==> src/rtl/bcd_seq_calc.sv <==
// bcd_seq_calc: multi-cycle BCD add/sub/mul/div/mod on blank-padded operands,
// valid/ready on both sides, result in display (leading 4'hF) format.
module bcd_seq_calc #(
  parameter int unsigned DIGITS = 6
) (
  input  logic                clk,
  input  logic                rst,
  input  logic                in_valid,
  output logic                in_ready,
  input  logic [3:0]          op,
  input  logic [4*DIGITS-1:0] a_bcd,
  input  logic [4*DIGITS-1:0] b_bcd,
  output logic                out_valid,
  input  logic                out_ready,
  output logic [4*DIGITS-1:0] result_bcd,
  output logic                neg,
  output logic                ovf,
  output logic                div0,
  output logic                bad
);
  localparam int unsigned BW = 4 * DIGITS;
  localparam int unsigned PW = 2 * BW;
  localparam int unsigned CW = $clog2(BW + 1);

  localparam logic [3:0] OP_ADD = 4'hD;
  localparam logic [3:0] OP_SUB = 4'hC;
  localparam logic [3:0] OP_MUL = 4'hB;
  localparam logic [3:0] OP_DIV = 4'hA;
  localparam logic [3:0] OP_MOD = 4'h9;

  localparam logic [BW-1:0] BLANK_ZERO = {{(DIGITS-1){4'hF}}, 4'h0};

  function automatic logic [PW-1:0] max_value();
    logic [PW-1:0] v;
    v = PW'(1);
    for (int i = 0; i < int'(DIGITS); i++) v = v * PW'(10);
    return v - PW'(1);
  endfunction

  localparam logic [PW-1:0] MAX_VAL = max_value();

  // {bad, value}: blank reads as zero, A-E flagged
  function automatic logic [4:0] nib_dec(input logic [3:0] n);
    if (n == 4'hF)      return 5'd0;
    else if (n > 4'd9)  return 5'b10000;
    else                return {1'b0, n};
  endfunction

  function automatic logic [BW-1:0] dd_adjust(input logic [BW-1:0] d);
    logic [BW-1:0] r;
    r = d;
    for (int i = 0; i < int'(DIGITS); i++)
      if (d[4*i +: 4] >= 4'd5) r[4*i +: 4] = d[4*i +: 4] + 4'd3;
    return r;
  endfunction

  // Leading zero digits above digit 0 become blank
  function automatic logic [BW-1:0] blank_lead(input logic [BW-1:0] d);
    logic [BW-1:0] r;
    logic          lead;
    r    = d;
    lead = 1'b1;
    for (int i = int'(DIGITS) - 1; i >= 1; i--) begin
      if (lead && d[4*i +: 4] == 4'h0) r[4*i +: 4] = 4'hF;
      else lead = 1'b0;
    end
    return r;
  endfunction

  typedef enum logic [2:0] {IDLE, LOAD, EXEC, CHK, CONV, DONE} state_e;

  state_e        state_q, state_d;
  logic [CW-1:0] cnt_q, cnt_d;
  logic [3:0]    op_q, op_d;
  logic [BW-1:0] a_sh_q, a_sh_d, b_sh_q, b_sh_d;
  logic [PW-1:0] acc_a_q, acc_a_d;
  logic [BW-1:0] acc_b_q, acc_b_d;
  logic [PW-1:0] res_q, res_d;
  logic [BW-1:0] bcd_q, bcd_d;
  logic          out_valid_q, out_valid_d;
  logic [BW-1:0] result_q, result_d;
  logic          neg_q, neg_d, ovf_q, ovf_d, div0_q, div0_d, bad_q, bad_d;

  logic [4:0]    dig_a, dig_b;
  logic [BW:0]   rem_sh, rem_sub;
  logic [PW-1:0] sel;
  logic [BW-1:0] bcd_adj;
  logic          op_ok, is_divmod, qbit;

  always_comb begin
    state_d     = state_q;
    cnt_d       = cnt_q;
    op_d        = op_q;
    a_sh_d      = a_sh_q;
    b_sh_d      = b_sh_q;
    acc_a_d     = acc_a_q;
    acc_b_d     = acc_b_q;
    res_d       = res_q;
    bcd_d       = bcd_q;
    out_valid_d = out_valid_q;
    result_d    = result_q;
    neg_d       = neg_q;
    ovf_d       = ovf_q;
    div0_d      = div0_q;
    bad_d       = bad_q;
    qbit        = 1'b0;
    dig_a       = nib_dec(a_sh_q[BW-1 -: 4]);
    dig_b       = nib_dec(b_sh_q[BW-1 -: 4]);
    rem_sh      = {res_q[BW-1:0], acc_a_q[BW-1]};
    rem_sub     = rem_sh - {1'b0, acc_b_q};
    sel         = (op_q == OP_DIV) ? PW'(acc_a_q[BW-1:0]) : res_q;
    bcd_adj     = dd_adjust(bcd_q);
    op_ok       = (op_q >= OP_MOD) && (op_q <= OP_ADD);
    is_divmod   = (op_q == OP_DIV) || (op_q == OP_MOD);

    unique case (state_q)
      IDLE: begin
        if (in_valid) begin
          op_d     = op;
          a_sh_d   = a_bcd;
          b_sh_d   = b_bcd;
          acc_a_d  = '0;
          acc_b_d  = '0;
          res_d    = '0;
          cnt_d    = '0;
          neg_d    = 1'b0;
          ovf_d    = 1'b0;
          div0_d   = 1'b0;
          bad_d    = 1'b0;
          result_d = BLANK_ZERO;
          state_d  = LOAD;
        end
      end
      LOAD: begin
        acc_a_d = acc_a_q * PW'(10) + PW'(dig_a[3:0]);
        acc_b_d = acc_b_q * BW'(10) + BW'(dig_b[3:0]);
        a_sh_d  = a_sh_q << 4;
        b_sh_d  = b_sh_q << 4;
        bad_d   = bad_q | dig_a[4] | dig_b[4];
        cnt_d   = cnt_q + CW'(1);
        if (cnt_q == CW'(DIGITS - 1)) begin
          cnt_d = '0;
          if (bad_d || !op_ok) begin
            bad_d   = 1'b1;
            state_d = CHK;
          end else if (is_divmod && acc_b_d == '0) begin
            div0_d  = 1'b1;
            state_d = CHK;
          end else begin
            state_d = EXEC;
          end
        end
      end
      EXEC: begin
        if (op_q == OP_ADD) begin
          res_d   = acc_a_q + PW'(acc_b_q);
          state_d = CHK;
        end else if (op_q == OP_SUB) begin
          if (acc_a_q >= PW'(acc_b_q)) begin
            res_d = acc_a_q - PW'(acc_b_q);
          end else begin
            res_d = PW'(acc_b_q) - acc_a_q;
            neg_d = 1'b1;
          end
          state_d = CHK;
        end else begin
          if (op_q == OP_MUL) begin
            if (acc_b_q[0]) res_d = res_q + acc_a_q;
            acc_a_d = acc_a_q << 1;
            acc_b_d = acc_b_q >> 1;
          end else begin
            // restoring division: remainder in res_q, quotient shifts into acc_a_q
            if (rem_sh >= {1'b0, acc_b_q}) begin
              res_d = PW'(rem_sub);
              qbit  = 1'b1;
            end else begin
              res_d = PW'(rem_sh);
            end
            acc_a_d = PW'({acc_a_q[BW-2:0], qbit});
          end
          cnt_d = cnt_q + CW'(1);
          if (cnt_q == CW'(BW - 1)) begin
            cnt_d   = '0;
            state_d = CHK;
          end
        end
      end
      CHK: begin
        if (bad_q || div0_q) begin
          state_d = DONE;
        end else if (sel > MAX_VAL) begin
          ovf_d   = 1'b1;
          state_d = DONE;
        end else begin
          res_d   = sel;
          bcd_d   = '0;
          cnt_d   = '0;
          state_d = CONV;
        end
      end
      CONV: begin
        bcd_d = {bcd_adj[BW-2:0], res_q[BW-1]};
        res_d = res_q << 1;
        cnt_d = cnt_q + CW'(1);
        if (cnt_q == CW'(BW - 1)) begin
          cnt_d   = '0;
          state_d = DONE;
        end
      end
      DONE: begin
        if (!out_valid_q) begin
          out_valid_d = 1'b1;
          result_d    = (bad_q || div0_q || ovf_q) ? BLANK_ZERO : blank_lead(bcd_q);
        end else if (out_ready) begin
          out_valid_d = 1'b0;
          state_d     = IDLE;
        end
      end
      default: state_d = IDLE;
    endcase
  end

  always_ff @(posedge clk) begin
    if (rst) begin
      state_q     <= IDLE;
      cnt_q       <= '0;
      op_q        <= '0;
      a_sh_q      <= '0;
      b_sh_q      <= '0;
      acc_a_q     <= '0;
      acc_b_q     <= '0;
      res_q       <= '0;
      bcd_q       <= '0;
      out_valid_q <= 1'b0;
      result_q    <= BLANK_ZERO;
      neg_q       <= 1'b0;
      ovf_q       <= 1'b0;
      div0_q      <= 1'b0;
      bad_q       <= 1'b0;
    end else begin
      state_q     <= state_d;
      cnt_q       <= cnt_d;
      op_q        <= op_d;
      a_sh_q      <= a_sh_d;
      b_sh_q      <= b_sh_d;
      acc_a_q     <= acc_a_d;
      acc_b_q     <= acc_b_d;
      res_q       <= res_d;
      bcd_q       <= bcd_d;
      out_valid_q <= out_valid_d;
      result_q    <= result_d;
      neg_q       <= neg_d;
      ovf_q       <= ovf_d;
      div0_q      <= div0_d;
      bad_q       <= bad_d;
    end
  end

  assign in_ready   = (state_q == IDLE);
  assign out_valid  = out_valid_q;
  assign result_bcd = result_q;
  assign neg        = neg_q;
  assign ovf        = ovf_q;
  assign div0       = div0_q;
  assign bad        = bad_q;

endmodule

==> config.mk <==
export PLATFORM = ihp-sg13g2
export DESIGN_NAME = bcd_seq_calc
export DESIGN_NICKNAME = d
export VERILOG_FILES = /design/src/rtl/bcd_seq_calc.sv
export SDC_FILE = /design/constraint.sdc
export NUM_CORES = 1
export LEC_CHECK = 0
export BUFFER_PORTS_ARGS = -buffer_cell sg13g2_buf_4
export CORE_MARGIN = 20
export CORE_UTILIZATION = 60
export DETAILED_ROUTE_END_ITERATION = 8
export HOLD_SLACK_MARGIN = 0.15
export PLACE_DENSITY = 0.83
export SETUP_SLACK_MARGIN = 0.2
export SLEW_MARGIN = 10
export SYNTH_ARGS = -nofsm -noshare
export SYNTH_HDL_FRONTEND = slang
export SYNTH_SLANG_ARGS = --single-unit
==> constraint.sdc <==
create_clock -name clk -period 6.9 [get_ports clk]
set_input_delay 0.345 -clock clk [delete_from_list [all_inputs] [get_ports clk]]
set_output_delay 0.345 -clock clk [all_outputs]
set_load 0.02 [all_outputs]
* After elaboration in Yosys (flattened, before gate mapping)
Cells that the tools add are included.
** Storage, ports and cells
- Register bits after elaboration :: 233
- Logic and storage cells :: 213
- Output and inout port bits :: 30
- Bits of input ports :: 56
** Operators by class
- Add/sub/neg operators :: 14
- Muxes and demuxes :: 97
- Multipliers :: 2
- Reduce and logical (&&, ||, !) cells :: 38
- Bitwise operators :: 2
- Eq/ne operators :: 32
- Order comparisons :: 13
** Operators with widths (count)
- 2-to-1 mux 48 bit :: 12
- 2-to-1 mux 24 bit :: 11
- one-hot mux 24 bit (2 select lines) :: 4
- one-hot mux 48 bit (4 select lines) :: 1
- one-hot mux 48 bit (3 select lines) :: 1
- one-hot mux 24 bit (3 select lines) :: 1
- 2-to-1 mux 5 bit :: 11
- adder 48 x 24 -> 48 bit :: 1
- adder 48 x 4 -> 48 bit :: 1
- adder 48 bit :: 1
- greater-or-equal comparator 48 x 24 -> 1 bit :: 1
- > comparator 48 x 20 -> 1 bit (second input constant) :: 1
- multiplier 48 x 3 -> 47 bit (second input constant) :: 1
- subtractor 24 x 48 -> 48 bit :: 1
- subtractor 48 x 24 -> 48 bit :: 1
- 2-to-1 mux 4 bit :: 10
- inequality test 2 bit (second input constant) :: 16
- 2-to-1 mux 1 bit :: 30
- equality test 4 bit (second input constant) :: 7
- 2-to-1 mux 3 bit :: 9
- greater-or-equal comparator 25 x 24 -> 1 bit :: 1
- 2-to-1 mux 25 bit :: 1
- one-hot mux 5 bit (5 select lines) :: 1
- subtractor 25 x 24 -> 25 bit :: 1
- 34 further kinds :: 73

* Logic depth before layout (Yosys ltp)
- Depth in word-level cells :: 21
- Mapped depth :: 25

* Worst setup path after synthesis
Ideal clock, no wire load.
- Path type :: register to register
- From :: register acc_a_q[6]
- To :: register acc_a_q[47]
- Arrival :: 3.110 ns
- Setup time :: 0.126 ns
- Stages on the path, launching flop included :: 25
- Clock period less this slack :: 3.236 ns
- Path slack :: 3.664 ns
- Cell sequence :: dfrbpq_1 -> buf_16 -> xor2_1 -> xor2_1 -> a21o_2 -> buf_8 -> and4_2 -> buf_8 -> or4_1 -> buf_4 -> nor4_2 -> nand3b_1 -> buf_4 -> or4_1 -> buf_4 -> nor4_2 -> nand4_1 -> nor4_2 -> nand4_1 -> buf_4 -> nor4_2 -> a21o_1 -> and3_1 -> o21ai_1 -> a21oi_1
** Between the ends
- Longest elaborated chain between the ends :: 3
** Ends and longest elaborated chain
- start, declared :: line 76 : logic [PW-1:0] acc_a_q, acc_a_d;
- start signal, assigned :: line 230 : acc_a_q <= '0;
- start signal, assigned :: line 246 : acc_a_q <= acc_a_d;
- multiplier 48 x 3 -> 47 bit :: line 135 : acc_a_d = acc_a_q * PW'(10) + PW'(dig_a[3:0]);
- adder 48 x 4 -> 48 bit :: line 135
- one-hot mux 48 bit (3 select lines) :: line 116 : unique case (state_q)
No other way between the ends.
A chain may end at the register's enable or synchronous reset.

* Worst setup path after layout
- From :: register acc_a_q[4]
- To :: register acc_a_q[47]
Same word-level chain as after synthesis.

==> impl_metrics.json <==
{
  "status": "finished, final reports clean",
  "drv_slew": 0,
  "wl_um": 129800,
  "r2r_end": "acc_a_q[47]",
  "clk_pin_slew_ps": 30,
  "cp.required_ps": 7040,
  "drive_gt1_frac": 0.03064,
  "cts-root-buf": "buf_16",
  "synth_seq_cells": 233,
  "gp_congestion": 0.5819,
  "r2r-start": "acc_a_q[4]",
  "hold_path_class": "input port to flop",
  "p_leak_nw": 2206,
  "rsz0062_at_grt": "no",
  "vias": 33580,
  "critPathMaxFanout": 7,
  "synthFlopType": "dfrbpq_1",
  "syn_to_final_growth_pct": 5.571,
  "taps": 0,
  "critPathKind": "flop to flop",
  "start_kind": "flop",
  "yosys_warnings": 1,
  "setup_tns_ps": 0,
  "utilization": 0.6422,
  "ctsHoldBuffers": 0,
  "clk_latency_ps": 280,
  "yosysTopAreaCellShare": 0.2132,
  "power.density_nw_per_um2": 79.14,
  "htreeDepth": 3,
  "reg2reg_slack_ps": 2540,
  "placed_cells": 4820,
  "io_pins": 86,
  "core_sq_um": 88030,
  "syn_area_sq_um": 53540,
  "dieHeight_um": 338.7,
  "yosysSeqAreaShare": 0.2132,
  "hold_violations": 0,
  "gr-usage-all-layers": 0.1421,
  "rr_worst_depth": 19,
  "diodes": 0,
  "yosys.area.top_type": "dfrbpq_1",
  "cts_made_buffers": 39,
  "drv_fanout": 0,
  "avgSynthCellArea_sq_um": 11.51,
  "cp-startpoint": "acc_a_q[4]",
  "antenna_found_initial": 0,
  "dieArea_sq_um": 114700,
  "cap_violations": 0,
  "p_total_w": 0.004474,
  "dr.pass1.iters": 5,
  "cts_tree": "built",
  "syn_inst": 4653,
  "synth.distinct_cells": 39,
  "cts_resized": 0,
  "grt_pass1_wl_um": 202100,
  "row_count": 78,
  "ir_drop_v": 0.002855,
  "fin_cells": 4863,
  "cts_setup_buffers": 0,
  "postRouteAntennaNets": 0,
  "worstSetupEndpoint": "acc_a_q[47]",
  "fin_crit_ps": 4357,
  "drc": 0,
  "synth.top_cells.by_area": "dfrbpq_1 (21%), o21ai_1 (8.1%), nand2_1 (7.4%)",
  "finalCritPeriodShare": 0.6314,
  "wl_per_cell_um": 26.69,
  "clock_skew_ps": 17.70,
  "endpoint_kind": "flop",
  "grt_remaining_overflow": 0,
  "worstPathArrival_ps": 4500,
  "grt_max_degree": 9,
  "place.port_buffers": 85,
  "finalSetupViolCount": 0,
  "clock_path_buffers": 3,
  "dpl.hpwl_um": 103100,
  "tightestPinTransition_ps": 610.2,
  "slew_headroom": 0.7566,
  "grt_pass1_vias": 31436,
  "num-nets-final": 4917,
  "via_per_inst": 6.905,
  "drt_iter0_markers": 2852,
  "dieWidth_um": 338.7,
  "initial_core_util": 0.6083,
  "cts_num_sinks": 233,
  "fmaxAchievable_mhz": 229.5
}
## kinds of logic after synthesis
group / Yosys count / synth area share
AO/OA/AOI/OAI: 1365 / 0.2593
XOR/XNOR: 398 / 0.1079
buffers and inverters: 774 / 0.1145
flip-flops: 233 / 0.2132
multiplexers: 31 / 0.01051
other: 1 / 0.0001356
AND/OR/NAND/NOR: 1851 / 0.2944
## sequential cells by signal (all words and copies together), names as in the netlist, 3 cells and up
register / count
b_sh_q: 24
a_sh_q: 24
result_bcd: 24
state_q: 3
bcd_q: 24
res_q: 48
acc_a_q: 48
cnt_q: 5
op_q: 4
acc_b_q: 24
## synth_stat cells, types with 66 or more instances
master	n
xnor2_1	266
buf_1	499
nand2b_1	91
o21ai_1	479
a21o_1	71
xor2_1	132
nor2b_1	81
and2_1	66
inv_1	137
a22oi_1	231
nor2_1	467
a221oi_1	152
or2_1	71
nor3_1	151
dfrbpq_1	233
a21oi_1	431
nand2_1	545
buf_2	73
nand3_1	144
## critical path, cell delays in order, from the launching register on
cell,delay [ps]
dfrbpq_1,220
buf_1,210
buf_1,180
xor2_1,190
xor2_1,140
a21o_2,210
a22oi_1,140
nand3_1,300
nor4_2,190
nand3b_1,300
or4_1,300
nor4_2,180
nand4_1,240
nor4_2,260
nand4_1,490
nor4_2,230
a21o_1,160
and3_1,120
o21ai_1,70
a21oi_1,90
## layout make-up
| cell class | instances | area, sq um |
|---|---|---|
| multi-input cells | 3645 | 35990 |
| fillers | 4811 | 31500 |
| flip-flops and latches | 233 | 11410 |
| repair buffers | 567 | 4732 |
| clock buffers | 42 | 1905 |
| tie cells | 233 | 1691 |
| inverters | 142 | 785.6 |
| clock inverters | 1 | 5.443 |
## stage by stage
stage	area (sq um)	setup slack, ps	hold slack [ps]
CTS	56530	2663	197.1
floorplan	55230	3664	278.4
detailed placement	54620	2666	291.3
global route	56530	2266	203.6
global placement	54620	2773	286.4
finish	56530	2543	249.5
## placed cells by master (no fill, tap or decap), drive strengths merged, types with 143 or more instances in the layout
master	instances
a21oi	431
a22oi	231
o21ai	479
nor2	468
inv	143
tiehi	233
nor3	156
a221oi	152
xnor2	266
buf	609
dfrbpq	233
nand3	144
nand2	545
## worst min path at each step
stage	endpoint	slack, ps	start	cells after the start
CTS	a_sh_q[1]	200	a_bcd[1]	3
global placement	b_sh_q[15]	290	b_sh_q[15]	2
detailed placement	a_sh_q[4]	290	a_sh_q[4]	2
global route	a_sh_q[0]	200	a_bcd[0]	3
floorplan	a_sh_q[0]	280	a_sh_q[0]	2
finish	a_sh_q[1]	250	a_bcd[1]	3
## where the power goes
| group | total, W | switching, W | internal [W] |
|---|---|---|---|
| logic | 0.00119 | 0.000771 | 0.000419 |
| clock network | 0.00135 | 0.000466 | 0.000886 |
| registers | 0.00193 | 0.0000423 | 0.00189 |
| total | 0.00447 | 0.00128 | 0.00319 |
## metal layers
metal | GRT usage | vias to the layer above | wire length, um
Metal5 | 0 | - | 618
Metal4 | 0.007702 | 68 | 11120
Metal3 | 0.2478 | 1822 | 62470
Metal2 | 0.3202 | 15371 | 55600
Metal1 | - | 16319 | -
No activity file was read; power rests on OpenSTA's default activity.
